`src/rtl/branch_pkg.sv`:
```
// Branch op encodings shared between the decoder and the branch resolve unit.
package branch_pkg;

    localparam logic [2:0] F3_BEQ  = 3'b000;
    localparam logic [2:0] F3_BNE  = 3'b001;
    localparam logic [2:0] F3_BLT  = 3'b100;
    localparam logic [2:0] F3_BGE  = 3'b101;
    localparam logic [2:0] F3_BLTU = 3'b110;
    localparam logic [2:0] F3_BGEU = 3'b111;

    // Every funct3 value has a member so a cast from the raw field is always legal.
    typedef enum logic [2:0] {
        BR_BEQ  = F3_BEQ,
        BR_BNE  = F3_BNE,
        BR_RSV2 = 3'b010,
        BR_RSV3 = 3'b011,
        BR_BLT  = F3_BLT,
        BR_BGE  = F3_BGE,
        BR_BLTU = F3_BLTU,
        BR_BGEU = F3_BGEU
    } branch_op_e;

    function automatic logic is_illegal_f3(input logic [2:0] f3);
        return (f3 == 3'b010) || (f3 == 3'b011);
    endfunction

endpackage

```
`src/rtl/branch_resolve_unit_if.sv`:
```
// Handshake/operand bundle for branch_resolve_unit.
// BRU_STATS_EN adds the statistics counter outputs.
interface branch_resolve_unit_if #(
    parameter int unsigned XLEN   = 32,
    parameter int unsigned STAT_W = 16
);
    logic            valid_i;
    logic            ready_o;
    logic [2:0]      funct3_i;
    logic [XLEN-1:0] rs1_i;
    logic [XLEN-1:0] rs2_i;
    logic [XLEN-1:0] pc_i;
    logic [XLEN-1:0] imm_i;
    logic            pred_taken_i;
    logic            flush_i;
    logic            valid_o;
    logic            ready_i;
    logic            taken_o;
    logic [XLEN-1:0] target_o;
    logic [XLEN-1:0] next_pc_o;
    logic            mispredict_o;
    logic            illegal_o;
`ifdef BRU_STATS_EN
    logic [STAT_W-1:0] stat_branches_o;
    logic [STAT_W-1:0] stat_mispred_o;
`endif

    if (STAT_W == 0) begin : g_stat_w_chk
        $error("STAT_W must be nonzero");
    end

    modport master (
        output valid_i, funct3_i, rs1_i, rs2_i, pc_i, imm_i, pred_taken_i,
               flush_i, ready_i,
        input  ready_o, valid_o, taken_o, target_o, next_pc_o, mispredict_o,
               illegal_o
`ifdef BRU_STATS_EN
        , input stat_branches_o, stat_mispred_o
`endif
    );

    modport slave (
        input  valid_i, funct3_i, rs1_i, rs2_i, pc_i, imm_i, pred_taken_i,
               flush_i, ready_i,
        output ready_o, valid_o, taken_o, target_o, next_pc_o, mispredict_o,
               illegal_o
`ifdef BRU_STATS_EN
        , output stat_branches_o, stat_mispred_o
`endif
    );

endinterface

```
`src/rtl/branch_cmp.sv`:
```
// Combinational operand compare and funct3 condition evaluation.
module branch_cmp
    import branch_pkg::*;
#(
    parameter int unsigned XLEN = 32
) (
    input  logic [XLEN-1:0] rs1,
    input  logic [XLEN-1:0] rs2,
    input  logic [2:0]      funct3,
    output logic            taken,
    output logic            illegal
);

    logic eq;
    logic lt;
    logic ltu;

    assign eq  = (rs1 == rs2);
    assign lt  = ($signed(rs1) < $signed(rs2));
    assign ltu = (rs1 < rs2);

    // Select the branch condition; reserved encodings never take.
    always_comb begin
        taken   = 1'b0;
        illegal = is_illegal_f3(funct3);
        case (branch_op_e'(funct3))
            BR_BEQ:  taken = eq;
            BR_BNE:  taken = ~eq;
            BR_BLT:  taken = lt;
            BR_BGE:  taken = ~lt;
            BR_BLTU: taken = ltu;
            BR_BGEU: taken = ~ltu;
            default: taken = 1'b0;
        endcase
    end

endmodule

```
`src/rtl/branch_resolve_unit.sv`:
```
// Registered branch resolver: compare, target/next-PC, mispredict flag,
// single-entry output register with valid/ready handshake.
// BRU_STATS_EN adds saturating branch and mispredict counters.
module branch_resolve_unit
    import branch_pkg::*;
#(
    parameter int unsigned XLEN   = 32,
    parameter int unsigned STAT_W = 16,
    parameter int unsigned ILEN_B = 4
) (
    input  logic                  clk_i,
    input  logic                  rst_i,
    branch_resolve_unit_if.slave  bus
);

    logic            cmp_taken;
    logic            cmp_illegal;
    logic [XLEN-1:0] target_d;
    logic [XLEN-1:0] fall_d;
    logic            accept;

    logic            valid_q;
    logic            taken_q;
    logic            illegal_q;
    logic            pred_q;
    logic [XLEN-1:0] target_q;
    logic [XLEN-1:0] next_pc_q;

    branch_cmp #(.XLEN(XLEN)) u_cmp (
        .rs1     (bus.rs1_i),
        .rs2     (bus.rs2_i),
        .funct3  (bus.funct3_i),
        .taken   (cmp_taken),
        .illegal (cmp_illegal)
    );

    if (STAT_W == 0) begin : g_stat_w_chk
        $error("STAT_W must be nonzero");
    end

    // Address adders wrap modulo 2^XLEN.
    assign target_d = bus.pc_i + bus.imm_i;
    assign fall_d   = bus.pc_i + XLEN'(ILEN_B);

    assign bus.ready_o = ~valid_q | bus.ready_i;
    assign accept      = bus.valid_i & bus.ready_o & ~bus.flush_i;

    // Output register: flush wins, then load on accept, then drain on consume.
    always_ff @(posedge clk_i or posedge rst_i) begin
        if (rst_i) begin
            valid_q   <= 1'b0;
            taken_q   <= 1'b0;
            illegal_q <= 1'b0;
            pred_q    <= 1'b0;
            target_q  <= '0;
            next_pc_q <= '0;
        end else if (bus.flush_i) begin
            valid_q <= 1'b0;
        end else if (accept) begin
            valid_q   <= 1'b1;
            taken_q   <= cmp_taken;
            illegal_q <= cmp_illegal;
            pred_q    <= bus.pred_taken_i;
            target_q  <= target_d;
            next_pc_q <= cmp_taken ? target_d : fall_d;
        end else if (bus.ready_i) begin
            valid_q <= 1'b0;
        end
    end

    assign bus.valid_o      = valid_q;
    assign bus.taken_o      = taken_q;
    assign bus.illegal_o    = illegal_q;
    assign bus.target_o     = target_q;
    assign bus.next_pc_o    = next_pc_q;
    // Mispredict derives from the registered outcome, so reset leaves it low.
    assign bus.mispredict_o = taken_q ^ pred_q;

`ifdef BRU_STATS_EN
    logic [STAT_W-1:0] stat_br_q;
    logic [STAT_W-1:0] stat_mp_q;
    logic              handshake;

    assign handshake = valid_q & bus.ready_i & ~bus.flush_i;

    // Saturating counters advanced on each consumed result.
    always_ff @(posedge clk_i or posedge rst_i) begin
        if (rst_i) begin
            stat_br_q <= '0;
            stat_mp_q <= '0;
        end else if (handshake) begin
            if (stat_br_q != '1) begin
                stat_br_q <= stat_br_q + 1'b1;
            end
            if (bus.mispredict_o && (stat_mp_q != '1)) begin
                stat_mp_q <= stat_mp_q + 1'b1;
            end
        end
    end

    assign bus.stat_branches_o = stat_br_q;
    assign bus.stat_mispred_o  = stat_mp_q;
`endif

endmodule

```
`src/flat_wrapper.sv`:
```
// flat-port wrapper written by rule: the top's interface ports become plain ports
module branch_resolve_unit_flat import branch_pkg::*;
#(
    parameter int unsigned XLEN   = 32,
    parameter int unsigned STAT_W = 16,
    parameter int unsigned ILEN_B = 4
)
  (clk_i, rst_i, bus_valid_i, bus_funct3_i, bus_rs1_i, bus_rs2_i, bus_pc_i, bus_imm_i, bus_pred_taken_i, bus_flush_i, bus_ready_i, bus_ready_o, bus_valid_o, bus_taken_o, bus_target_o, bus_next_pc_o, bus_mispredict_o, bus_illegal_o);
  branch_resolve_unit_if #(.XLEN(XLEN), .STAT_W(STAT_W)) bus_i ();
  input  logic clk_i;
  input  logic rst_i;
  input wire logic [$bits(bus_i.valid_i)-1:0] bus_valid_i;
  input wire logic [$bits(bus_i.funct3_i)-1:0] bus_funct3_i;
  input wire logic [$bits(bus_i.rs1_i)-1:0] bus_rs1_i;
  input wire logic [$bits(bus_i.rs2_i)-1:0] bus_rs2_i;
  input wire logic [$bits(bus_i.pc_i)-1:0] bus_pc_i;
  input wire logic [$bits(bus_i.imm_i)-1:0] bus_imm_i;
  input wire logic [$bits(bus_i.pred_taken_i)-1:0] bus_pred_taken_i;
  input wire logic [$bits(bus_i.flush_i)-1:0] bus_flush_i;
  input wire logic [$bits(bus_i.ready_i)-1:0] bus_ready_i;
  output wire logic [$bits(bus_i.ready_o)-1:0] bus_ready_o;
  output wire logic [$bits(bus_i.valid_o)-1:0] bus_valid_o;
  output wire logic [$bits(bus_i.taken_o)-1:0] bus_taken_o;
  output wire logic [$bits(bus_i.target_o)-1:0] bus_target_o;
  output wire logic [$bits(bus_i.next_pc_o)-1:0] bus_next_pc_o;
  output wire logic [$bits(bus_i.mispredict_o)-1:0] bus_mispredict_o;
  output wire logic [$bits(bus_i.illegal_o)-1:0] bus_illegal_o;
  assign bus_i.valid_i = bus_valid_i;
  assign bus_i.funct3_i = bus_funct3_i;
  assign bus_i.rs1_i = bus_rs1_i;
  assign bus_i.rs2_i = bus_rs2_i;
  assign bus_i.pc_i = bus_pc_i;
  assign bus_i.imm_i = bus_imm_i;
  assign bus_i.pred_taken_i = bus_pred_taken_i;
  assign bus_i.flush_i = bus_flush_i;
  assign bus_i.ready_i = bus_ready_i;
  assign bus_ready_o = bus_i.ready_o;
  assign bus_valid_o = bus_i.valid_o;
  assign bus_taken_o = bus_i.taken_o;
  assign bus_target_o = bus_i.target_o;
  assign bus_next_pc_o = bus_i.next_pc_o;
  assign bus_mispredict_o = bus_i.mispredict_o;
  assign bus_illegal_o = bus_i.illegal_o;
  branch_resolve_unit #(.XLEN(XLEN), .STAT_W(STAT_W), .ILEN_B(ILEN_B)) u_core (.clk_i(clk_i), .rst_i(rst_i), .bus(bus_i));
endmodule
```
`config.mk`:
```
export PLATFORM = ihp-sg13g2
export DESIGN_NAME = branch_resolve_unit_flat
export DESIGN_NICKNAME = d
export VERILOG_FILES = /design/src/rtl/branch_pkg.sv /design/src/rtl/branch_resolve_unit_if.sv /design/src/rtl/branch_cmp.sv /design/src/rtl/branch_resolve_unit.sv /design/src/flat_wrapper.sv
export SDC_FILE = /design/constraint.sdc
export NUM_CORES = 1
export LEC_CHECK = 0
export BUFFER_PORTS_ARGS = -buffer_cell sg13g2_buf_4
export CORE_ASPECT_RATIO = 0.6
export CORE_UTILIZATION = 56
export CTS_CLUSTER_DIAMETER = 150
export DETAILED_ROUTE_END_ITERATION = 12
export PLACE_DENSITY = 0.94
export SLEW_MARGIN = 0
export SYNTH_ARGS = -nofsm -noshare
export SYNTH_HDL_FRONTEND = slang
export SYNTH_SLANG_ARGS = --single-unit
```
`constraint.sdc`:
```
create_clock -name clk_i -period 2.7 [get_ports clk_i]
set_input_delay 0.135 -clock clk_i [delete_from_list [all_inputs] [get_ports clk_i]]
set_output_delay 0.135 -clock clk_i [all_outputs]
set_load 0.05 [all_outputs]
```
==> metrics.md, run 1 <==
| Metric | Value |
|---|---|
| Status | `finished, violations left` |
| Violations in the final reports | `max-fanout violations` |
| Top FF cell, synth | `dfrbpq_1` |
| Antenna viol nets, final | `0` |
| FP Rows | `29` |
| Worst path arrival time | `2470 ps` |
| Worst Path Class, Setup | `input pin to register` |
| Synth-to-Final Area Change | `26.3%` |
| Fin. Hold Viols | `0` |
| Setup crit end kind | `register` |
| Post-synth top cells | `o21ai_1 (106), nand2_1 (104), dfrbpq_1 (68)` |
| Syn_area_per_cell | `13.8 um2` |
| Sequential area share after synthesis | `27.5%` |
| Core area | `20800 um2` |
| Initial antenna violation count | `0` |
| RePlAce Congestion | `0.545` |
| Unrepaired setup endpoints after global routing | `no` |
| CP Max Fanout | `8` |
| Final layout net count | `1230` |
| Post-DP HPWL | `25500 um` |
| Hold Path Depth | `3` |
| Slew margin rel. | `87.9%` |
| CTS sink count | `68` |
| Net Sw Frac | `29.8%` |
| TAP cells | `0` |
| Ratio of cells with drive above 1 in the final layout | `21.8%` |
| Top-count cell post-synth | `o21ai_1` |
| Mapped Area | `12100 um2` |
| Clk buf depth | `2` |
| Maxcap violations | `0` |
| Drt total wl | `29900 um` |
| Post-synthesis register bit count | `68` |
| Yosys warns | `1` |
| Worst skew pair latency | `290 ps` |
| Largest net degree at the start of global routing | `17` |
| DR WL/cell | `27.1 um` |
| Yosys top cell area share | `27.5%` |
| First-pass GRT wire length | `45800 um` |
| H-tree levels | `4` |
| PortBufs | `205` |
| DRC | `0` |
| Pins over their fanout limit | `1` |
| Setup TNS | `0 ps` |
| Post-Syn Nets | `1017` |
| Combinational power share | `33.1%` |
| Critical Path Start Type | `input pin` |
| Congestion Overflow GR | `0` |
| Clk root buf | `buf_8` |
| Synth Instances | `880` |
| DRT Pass-1 Iters | `5` |
| Die area | `33500 um2` |
| Slew @ Worst Pin | `304 ps` |
| Clk pwr share | `28.0%` |
| Min-delay worst type | `input pin to register` |
| Total CTS buffers | `17` |
| Vias in the first global route | `6928` |
| Leakage | `475 nW` |
| FF-to-FF path depth | `8` |
| RR Endpoint | `u_core.bus.next_pc_o[17]` |
| Fin crit period | `2310 ps` |
| Setup repair bufs after CTS | `0` |
| Internal | `3.18 mW` |
| Setup Viol. Count Final | `0` |
| Unique masters post-synth | `36` |
| Final core occ | `73.7%` |
| Worst Path Required | `2850 ps` |
| Final setup skew | `6.09 ps` |
| Worst setup startpoint | `bus_rs2_i[26]` |
| GRT Util Overall | `11.8%` |
| Vias | `6893` |
| Cell taking the most area after synthesis | `dfrbpq_1` |
| CTS tree | `built` |
| I/O pin count | `206` |
| Avg Vias per Cell | `6.25` |
| Hold path startpoint | `bus_valid_i` |
| Cell Pwr Density | `296 nW/um2` |
| Worst r2r src | `u_core.bus.valid_o` |
| Fin. max-slew vios | `0` |
| Crit share post-route | `85.7%` |
| Net switching power | `1.35 mW` |
| Iteration-0 DRC count of the detailed router | `469` |
| Die Span X | `225 um` |
| Starting density of the core | `58.3%` |
| Clk pin slew, worst setup/hold paths | `30 ps` |
| Hold endpoint | `u_core.bus.valid_o` |
| F_max | `432 MHz` |
| Die Height | `149 um` |
| Diode count | `0` |
| Worst hold slack | `23.0 ps` |
| Peak supply drop | `6.43 mV` |
| Reg power frac | `39.0%` |
| Flop2flop setup slack | `1190 ps` |
| Synth area leaders | `dfrbpq_1 (27%), o21ai_1 (7.9%), xnor2_1 (7.8%)` |
| Post-cts sizing count | `0` |
==> kinds of logic (layout without fill, tap and decap cells) <==
logic type | Yosys count | count (layout) | synth area share [%]
DFF | 68 | 68 | 27.5
xor gates and xnor gates | 116 | 116 | 13.9
AOI/OAI and AO/OA | 195 | 195 | 16.3
and+or+nand+nor | 357 | 357 | 26.5
muxes | 37 | 37 | 5.58
buffers and inverters | 107 | 330 | 10.3
==> cells in the final DEF, fill, tap and decap left out, types with 4 or more instances in the layout <==
cell type,instances
buf_4,205
o21ai_1,106
nand2_1,104
dfrbpq_1,68
xnor2_1,65
inv_1,54
xor2_1,51
buf_1,49
a21oi_1,38
nand3_1,38
nand2b_1,37
nor2_1,35
mux2_1,34
nor3_1,26
nor2b_1,23
a21o_1,20
a221oi_1,19
nand4_1,18
and2_1,17
buf_16,16
or2_1,15
and3_1,8
a22oi_1,8
nor4_1,8
and4_1,7
or4_1,5
nand3b_1,5
a21oi_2,4
buf_2,4
==> area by class of cell <==
| cell class | instances | area [um2] |
|---|---|---|
| multi-input cells | 705 | 7550 |
| fillers | 925 | 5470 |
| repair buffers | 259 | 3380 |
| flip-flops and latches | 68 | 3330 |
| clock buffers | 17 | 749 |
| inverters | 42 | 229 |
| clock inverters | 12 | 65.3 |
==> timing repair <==
| item | 4_1_cts | 5_1_grt |
|---|---|---|
| setup endpoints to repair | 0 | 0 |
| endpoints found under the hold margin | 1 | 0 |
| hold buffers | 1 | 0 |
==> metrics by stage <==
stage / area, um2 / power, mW / std cells / setup slack [ps]
floorplan: 12100 / 2.71 / 880 / 576
global placement: 14500 / 3.22 / 1073 / 288
detailed placement: 14500 / 3.26 / 1073 / 119
CTS: 15300 / 4.54 / 1103 / 415
global route: 15300 / 4.70 / 1103 / 230
finish: 15300 / 4.53 / 1103 / 385
==> registers in the layout, summed over array words and instances (netlist names) <==
signal	cells
u_core.bus.taken_o	1
u_core.bus.valid_o	1
u_core.pred_q	1
u_core.bus.illegal_o	1
u_core.bus.target_o	32
u_core.bus.next_pc_o	32
==> power by group through the flow <==
| stage | combinational, mW | sequential, mW | clock [mW] |
|---|---|---|---|
| final | 1.50 | 1.77 | 1.27 |
| after global routing | 1.59 | 1.78 | 1.32 |
| after floorplan | 0.592 | 2.12 | 0 |
| after global placement | 1.45 | 1.77 | 0 |
| after detailed placement | 1.49 | 1.77 | 0 |
| after CTS | 1.50 | 1.77 | 1.28 |
==> worst max-delay path, stage by stage <==
cell and delay [ps]:
buf_4 70, nor2b_1 80, nor4_1 250, nand2_1 110, or4_1 300, nor4_2 210
a221oi_1 130, o21ai_1 70, a221oi_1 120, xnor2_1 120, o21ai_1 120, buf_2 180
buf_2 180, mux2_1 190, xnor2_1 100, o21ai_1 100
==> how the worst max path moves through the flow <==
| stage | end | slack [ps] |
|---|---|---|
| 2_1_floorplan | u_core.bus.next_pc_o[31] | 580 |
| 3_3_place_gp | u_core.bus.next_pc_o[18] | 290 |
| 3_5_place_dp | u_core.bus.next_pc_o[11] | 120 |
| 4_1_cts | u_core.bus.next_pc_o[11] | 410 |
| 5_1_grt | u_core.bus.next_pc_o[11] | 230 |
| 6_report | u_core.bus.next_pc_o[11] | 390 |
==> per-layer routing <==
layer   vias to the layer above  GRT usage [%]  routed length [um]  part of all wire [%]
Metal1                     3512              -                   -                     -
Metal2                     3184           28.3               14900                    50
Metal3                      195           19.8               14000                    47
Metal4                        2              0                1050                   3.5
Metal5                        -              0                  12                 0.040
Note: power is estimated with default switching activity, not from simulation.
==> inputs of run 2 (changes only) <==
--- a/config.mk
+++ b/config.mk
@@ -7,10 +7,10 @@
 export LEC_CHECK = 0
 export BUFFER_PORTS_ARGS = -buffer_cell sg13g2_buf_4
 export CORE_ASPECT_RATIO = 0.6
-export CORE_UTILIZATION = 56
+export CORE_UTILIZATION = 55
 export CTS_CLUSTER_DIAMETER = 150
 export DETAILED_ROUTE_END_ITERATION = 12
-export PLACE_DENSITY = 0.94
+export PLACE_DENSITY = 0.92
 export SLEW_MARGIN = 0
 export SYNTH_ARGS = -nofsm -noshare
 export SYNTH_HDL_FRONTEND = slang
==> run 2 against run 1 <==
Critical endpoint is now u_core.bus.next_pc_o[22]. Sequential cell count is the same. Count of clock-buffer cells in the layout unchanged. The run still ends with max-fanout violations unresolved. Combinational power barely moved. Worst hold slack better by 11 ps. Global-route usage rose by 0.16 points. Die area up 1.5%. Final area hardly changed. Highest routed layer is now Metal4. Power is 0.16% higher. Largest power group unchanged. Largest cell class unchanged. Sequential power about the same. First-iteration DRC count fell by 6.4%. Clock skew increased by 1.5 ps.
==> metrics.md, run 2 (synthesis results as in run 1) <==
| Metric | Value |
|---|---|
| Status | `finished, violations left (unchanged)` |
| Violations in the final reports | `max-fanout violations (unchanged)` |
| GRT Util Overall | `11.9% (was 11.8%)` |
| Worst skew pair latency | `300 ps (was 290 ps)` |
| TAP cells | `0 (unchanged)` |
| Congestion Overflow GR | `0 (unchanged)` |
| Setup TNS | `0 ps (unchanged)` |
| Die Span X | `227 um (was 225 um)` |
| Power, Total | `4.53 mW (about the same)` |
| Slew margin rel. | `88.6% (was 87.9%)` |
| Crit share post-route | `83.1% (was 85.7%)` |
| Avg Vias per Cell | `6.24 (was 6.25)` |
| CP Max Fanout | `8 (unchanged)` |
| Synth-to-Final Area Change | `26.3% (about the same)` |
| DRC | `0 (unchanged)` |
| Final setup skew | `7.56 ps (was 6.09 ps)` |
| Fin. max-slew vios | `0 (unchanged)` |
| Die area | `34000 um2 (was 33500 um2)` |
| Total CTS buffers | `17 (unchanged)` |
| Fin. Hold Viols | `0 (unchanged)` |
| PortBufs | `205 (unchanged)` |
| Fill count | `1028 (was 925)` |
| Cell Pwr Density | `296 nW/um2 (about the same)` |
| I/O pin count | `206 (unchanged)` |
| Maxcap violations | `0 (unchanged)` |
| Vias | `6872 (was 6893)` |
| Diode count | `0 (unchanged)` |
| Ratio of cells with drive above 1 in the final layout | `21.7% (was 21.8%)` |
| Clk root buf | `buf_8 (unchanged)` |
| Setup crit end kind | `register (unchanged)` |
| H-tree levels | `4 (unchanged)` |
| FP Rows | `30 (was 29)` |
| Worst Path Required | `2870 ps (was 2850 ps)` |
| Die Height | `150 um (was 149 um)` |
| Drt total wl | `30400 um (was 29900 um)` |
| Final core occ | `70.7% (was 73.7%)` |
| Worst path arrival time | `2410 ps (was 2470 ps)` |
| FF+latch area | `3330 um2 (unchanged)` |
| Leakage | `523 nW (was 475 nW)` |
| Min-delay worst type | `input pin to register (unchanged)` |
| Setup Viol. Count Final | `0 (unchanged)` |
| F_max | `445 MHz (was 432 MHz)` |
| DRT Pass-1 Iters | `5 (unchanged)` |
| Setup repair bufs after CTS | `0 (unchanged)` |
| Clk buf depth | `2 (unchanged)` |
| Starting density of the core | `56.0% (was 58.3%)` |
| DR WL/cell | `27.6 um (was 27.1 um)` |
| Post-cts sizing count | `0 (unchanged)` |
| RePlAce Congestion | `0.538 (was 0.545)` |
| Clk pin slew, worst setup/hold paths | `30 ps (about the same)` |
| Iteration-0 DRC count of the detailed router | `439 (was 469)` |
| Post-DP HPWL | `25700 um (was 25500 um)` |
| Most common cell after layout, fill and taps aside | `buf_4 (unchanged)` |
| Critical Path Start Type | `input pin (unchanged)` |
| Antenna viol nets, final | `0 (unchanged)` |
| Fin crit period | `2240 ps (was 2310 ps)` |
| Peak supply drop | `7.32 mV (was 6.43 mV)` |
| First-pass GRT wire length | `46800 um (was 45800 um)` |
| CTS tree | `built (unchanged)` |
| Post-place setup slack | `194 ps (was 119 ps)` |
| Multi-input gate area | `7550 um2 (unchanged)` |
| Final layout net count | `1229 (was 1230)` |
| Most frequent cells in the layout | `buf_4 (206), o21ai_1 (106), nand2_1 (104) (was buf_4 (205), o21ai_1 (106), nand2_1 (104))` |
| Core area | `21700 um2 (was 20800 um2)` |
| Slew @ Worst Pin | `287 ps (was 304 ps)` |
| Vias in the first global route | `6959 (was 6928)` |
| Initial antenna violation count | `0 (unchanged)` |
| Worst setup margin | `455 ps (was 385 ps)` |
| Worst Path Class, Setup | `input pin to register (unchanged)` |
| Largest net degree at the start of global routing | `17 (unchanged)` |
| Pins over their fanout limit | `1 (unchanged)` |
| Unrepaired setup endpoints after global routing | `no (unchanged)` |
| Flop2flop setup slack | `1230 ps (was 1190 ps)` |
| Post-cts hold buffer count | `1 (unchanged)` |
| CTS sink count | `68 (unchanged)` |
==> run 2: power by group <==
part | switching [mW] | internal [mW] | total, mW
combinational | 0.887 | 0.618 | 1.51
sequential | 0.0981 | 1.66 | 1.76
clock | 0.369 | 0.899 | 1.27
==> run 2: metal layers <==
metal | part of all wire (%) | global-route usage [%] | vias up | wire length [um]
Metal5 | 0 | 0 | - | 0
Metal4 | 4.0 | 0.0134 | 0 | 1220
Metal3 | 46 | 19.5 | 221 | 14000
Metal2 | 50 | 29.3 | 3146 | 15200
Metal1 | - | - | 3505 | -
==> run 2: critical path, cell delays in order <==
cell and delay [ps]:
buf_4 70, nor2b_1 90, nor4_1 250, nand2_1 110, or4_1 300, nor4_2 190
a221oi_1 110, o21ai_1 70, a221oi_1 110, xnor2_1 120, o21ai_1 130, buf_8 130
buf_1 200, mux2_1 220, xor2_1 110, o21ai_1 80
==> run 2: worst paths after layout <==
| kind | start | endpoint | depth (start not counted) |
|---|---|---|---|
| max in group asynchronous | rst_i | u_core.bus.target_o[4] | 5 |
| setup / recovery | bus_rs2_i[26] | u_core.bus.next_pc_o[22] | 16 |
| min in group asynchronous | rst_i | u_core.bus.next_pc_o[15] | 2 |
| setup reg to reg | u_core.bus.valid_o | u_core.bus.next_pc_o[11] | 7 |
| hold / removal | bus_funct3_i[1] | u_core.bus.illegal_o | 3 |
| hold reg to reg | u_core.bus.target_o[26] | u_core.bus.target_o[26] | 2 |
==> run 2: per-stage QoR <==
step                hold WS, ps  std cells  cell area (um2)
finish                     33.6       1102            15300
global route               28.7       1102            15300
CTS                        17.4       1102            15300
detailed placement          272       1072            14500
global placement            270       1072            14500
floorplan                   188        880            12100
==> run 2: area by class of cell <==
class / instances / share of cell area, %
Clock buffer: 17 / 4.89
Clock inverter: 12 / 0.426
Inverter: 42 / 1.49
Multi-Input combinational cell: 705 / 49.3
Sequential cell: 68 / 21.7
Timing Repair Buffer: 258 / 22.1
==> inputs of run 3 (changes only) <==
--- a/config.mk
+++ b/config.mk
@@ -5,12 +5,13 @@
 export SDC_FILE = /design/constraint.sdc
 export NUM_CORES = 1
 export LEC_CHECK = 0
+export ABC_AREA = 1
 export BUFFER_PORTS_ARGS = -buffer_cell sg13g2_buf_4
 export CORE_ASPECT_RATIO = 0.6
-export CORE_UTILIZATION = 55
+export CORE_UTILIZATION = 48
 export CTS_CLUSTER_DIAMETER = 150
 export DETAILED_ROUTE_END_ITERATION = 12
-export PLACE_DENSITY = 0.92
+export PLACE_DENSITY = 0.89
 export SLEW_MARGIN = 0
 export SYNTH_ARGS = -nofsm -noshare
 export SYNTH_HDL_FRONTEND = slang
==> constraint.sdc (replaced) <==
create_clock -name clk_i -period 2.05 [get_ports clk_i]
set_input_delay 0.1025 -clock clk_i [delete_from_list [all_inputs] [get_ports clk_i]]
set_output_delay 0.1025 -clock clk_i [all_outputs]
set_load 0.05 [all_outputs]
==> run 3 against run 2 <==
The run ends with max-fanout violations, negative setup slack unresolved. Clock skew is essentially flat. Worst hold slack gained 4.8 ps. Clock power grew 35%. Synthesized cell count shrank 1.6%. Largest cell class is now non-clock buffers. Critical endpoint is now u_core.bus.next_pc_o[10]. Non-clock buffer count grew 384. Register-to-register slack lost 800 ps. Die area shrank 4.9%. Global-route usage grew 5.5 points. Sequential power grew 29%.
==> metrics.md, run 3 <==
| Metric | Value |
|---|---|
| Status | `finished, violations left (unchanged)` |
| Violations in the final reports | `max-fanout violations, negative setup slack (was max-fanout violations)` |
| Critical path's slowest cell | `a221oi_1 (was or4_1)` |
| Initial antenna violation count | `0 (unchanged)` |
| Net switching power | `1.92 mW (was 1.35 mW)` |
| Setup TNS | `-17970 ps (was 0 ps)` |
| Final core occ | `86.8% (was 70.7%)` |
| Worst path arrival time | `2960 ps (was 2410 ps)` |
| Peak supply drop | `10.1 mV (was 7.32 mV)` |
| Most frequent cells in the layout | `buf_1 (379), buf_4 (198), inv_1 (156) (was buf_4 (206), o21ai_1 (106), nand2_1 (104))` |
| Yosys top cell area share | `33.5% (was 27.5%)` |
| Fin. Hold Viols | `0 (unchanged)` |
| Most crowded layer after global routing | `Metal2 (unchanged)` |
| Clk buf depth | `2 (unchanged)` |
| Yosys warns | `1 (unchanged)` |
| Die area | `32300 um2 (was 34000 um2)` |
| Most common cell after layout, fill and taps aside | `buf_1 (was buf_4)` |
| Drt total wl | `47100 um (was 30400 um)` |
| RePlAce Congestion | `0.533 (was 0.538)` |
| Min-delay worst type | `input pin to register (unchanged)` |
| First-pass GRT wire length | `63800 um (was 46800 um)` |
| Worst Path Class, Setup | `input pin to register (unchanged)` |
| Setup crit end kind | `register (unchanged)` |
| Post-Syn Nets | `1003 (was 1017)` |
| Setup Viol. Count Final | `45 (was 0)` |
| Leakage | `374 nW (was 523 nW)` |
| Maxcap violations | `0 (unchanged)` |
| Crit path largest cell delay | `180 ps (was 300 ps)` |
| H-tree levels | `4 (unchanged)` |
| CTS sink count | `68 (unchanged)` |
| Post-synthesis register bit count | `68 (unchanged)` |
| Net Sw Frac | `31.5% (was 29.9%)` |
| Crit share post-route | `137%` |
| Clk pwr share | `28.2% (was 28.0%)` |
| Internal | `4.19 mW (was 3.18 mW)` |
| Total CTS buffers | `17 (unchanged)` |
| F_max | `355 MHz` |
| Worst hold slack | `38.5 ps (was 33.6 ps)` |
| Die Span X | `221 um (was 227 um)` |
| Fin area | `17600 um2 (was 15300 um2)` |
| I/O pin count | `206 (unchanged)` |
| Final layout net count | `1648 (was 1229)` |
| Post-place setup slack | `-533 ps (was 194 ps)` |
| Worst skew pair latency | `300 ps (about the same)` |
| FP Rows | `29 (was 30)` |
| GRT Util Overall | `17.4% (was 11.9%)` |
| PortBufs | `205 (unchanged)` |
| Cell area after placement | `14200 um2 (was 14500 um2)` |
| Vias in the first global route | `8901 (was 6959)` |
| Starting density of the core | `48.9% (was 56.0%)` |
| Clk pin slew, worst setup/hold paths | `30 ps (about the same)` |
| Slew margin rel. | `87.8% (was 88.6%)` |
| Syn_area_per_cell | `11.5 um2 (was 13.8 um2)` |
| Avg Vias per Cell | `6.45 (was 6.24)` |
| CP bufs+invs | `31 (was 3)` |
| Slew @ Worst Pin | `306 ps (was 287 ps)` |
| Clk root buf | `buf_8 (unchanged)` |
| CP Max Fanout | `2 (was 8)` |
| Top-count cell post-synth | `nand2_1 (was o21ai_1)` |
| CP top delay family | `buffers and inverters (was simple AND/OR/NAND/NOR gates)` |
| Worst Path Required | `2190 ps (was 2870 ps)` |
| DRC | `0 (unchanged)` |
| Mapped Area | `9940 um2 (was 12100 um2)` |
| GRT Metal3 Usage | `23.6% (was 19.5%)` |
| Synth Instances | `866 (was 880)` |
| Ratio of cells with drive above 1 in the final layout | `26.1% (was 21.7%)` |
| Synth area leaders | `dfrbpq_1 (34%), nand2_1 (13%), inv_1 (8.5%) (was dfrbpq_1 (27%), o21ai_1 (7.9%), xnor2_1 (7.8%))` |
| TAP cells | `0 (unchanged)` |
| Sequential area share after synthesis | `33.5% (was 27.5%)` |
| Top FF cell, synth | `dfrbpq_1 (unchanged)` |
| Critical Path Start Type | `input pin (unchanged)` |
| Core area | `20300 um2 (was 21700 um2)` |
| Die Height | `146 um (was 150 um)` |
| DRT Pass-1 Iters | `5 (unchanged)` |
| Iteration-0 DRC count of the detailed router | `1389 (was 439)` |
| Post-DP HPWL | `24600 um (was 25700 um)` |
| Reg power frac | `37.2% (was 38.8%)` |
| Fin. max-slew vios | `0 (unchanged)` |
| Combinational power share | `34.6% (was 33.2%)` |
| Metal4 Track Usage GR | `6.32% (was 0.0134%)` |
| Cell taking the most area after synthesis | `dfrbpq_1 (unchanged)` |
| Unrepaired setup endpoints after global routing | `yes (was no)` |
| Largest net degree at the start of global routing | `17 (unchanged)` |
| Synth-to-Final Area Change | `77.4% (was 26.3%)` |
| Diode count | `0 (unchanged)` |
| Final setup skew | `7.82 ps (was 7.56 ps)` |
| Antenna viol nets, final | `0 (unchanged)` |
| Vias | `9808 (was 6872)` |
| Unique masters post-synth | `27 (was 36)` |
| DR WL/cell | `30.9 um (was 27.6 um)` |
| Fin crit period | `2820 ps` |
| Pins over their fanout limit | `1 (unchanged)` |
| Post-synth top cells | `nand2_1 (184), inv_1 (156), nor2_1 (80) (was o21ai_1 (106), nand2_1 (104), dfrbpq_1 (68))` |
| CP most frequent cell | `buf_1 (was o21ai_1)` |
| Global Route Metal2 Usage | `42.4% (was 29.3%)` |
| Congestion Overflow GR | `0 (unchanged)` |
| CTS tree | `built (unchanged)` |
| Worst setup margin | `-768 ps (was 455 ps)` |
| Cell Pwr Density | `346 nW/um2 (was 296 nW/um2)` |
==> run 3: cell types whose count changed in the layout (fill, tap and decap cells not counted), sizes merged, moves of 9 or more <==
cell    before  now
mux2        37    5
and2        19    2
o21ai      106   75
a221oi      19    5
nor3        26   13
nor2        36   93
xor2        51    7
xnor2       65   27
inv         54  173
buf        274  657
nor4        10    1
and4        10    0
nand2      104  195
nand4       18    7
==> run 3: logic make-up (layout without fill, tap and decap cells) <==
| logic type | count (synthesis) | count (layout) | synth area share, % |
|---|---|---|---|
| mux | 5 | 5 | 0.913 |
| flops | 68 | 68 | 33.5 |
| compound gates | 165 | 165 | 16.3 |
| simple gates | 417 | 417 | 34.2 |
| buf+inv | 177 | 832 | 10.1 |
| xor+xnor | 34 | 34 | 4.96 |
==> run 3: final timing paths <==
kind	from	slack, ps	endpoint	cells after the start
hold / removal	bus_valid_i	40	u_core.bus.valid_o	3
setup / recovery	bus_pc_i[3]	-770	u_core.bus.next_pc_o[10]	40
min in group asynchronous	rst_i	250	u_core.bus.target_o[30]	2
hold reg to reg	u_core.bus.next_pc_o[19]	300	u_core.bus.next_pc_o[19]	2
max in group asynchronous	rst_i	1220	u_core.bus.next_pc_o[8]	4
setup reg to reg	u_core.bus.valid_o	430	u_core.bus.target_o[0]	7
==> run 3: per-layer routing <==
layer   vias to the layer above  routed length (um)
Metal1                     4080                   -
Metal2                     4430               19900
Metal3                     1181               17400
Metal4                      117                9310
Metal5                        -                 480
==> run 3: repair_timing <==
action / CTS / global route
hold buffers: 2 / 0
setup buffers: 270 / 112
gates resized for setup: 26 / 105
setup endpoints to repair: 9 / 49
hold endpoints to repair: 2 / 0
pin swaps: 21 / 34
==> run 3: per-stage QoR <==
stage               cells  total power, mW
global placement     1216             3.95
finish               1521             6.11
global route         1521             6.29
detailed placement   1216             3.99
floorplan             866             3.21
CTS                  1516             5.83
==> run 3: final cells by class <==
type,instances,area (um2)
clock buffer,17,749
sequential,68,3330
timing repair buffer,642,6660
fill,600,2670
inverter,161,925
multi-input combinational,621,5910
clock inverter,12,65.3
==> run 3: power by group through the flow <==
stage | registers (mW) | clock network, mW | logic, mW
after floorplan | 2.69 | 0 | 0.519
after global placement | 2.25 | 0 | 1.70
after detailed placement | 2.26 | 0 | 1.73
after CTS | 2.25 | 1.70 | 1.88
after global routing | 2.29 | 1.78 | 2.22
final | 2.27 | 1.72 | 2.11
==> run 3: worst min-delay path, delay by kind of cell <==
kind	cells	cell delay, ps
buffers and inverters	2	120
AO/OA/AOI/OAI	1	80
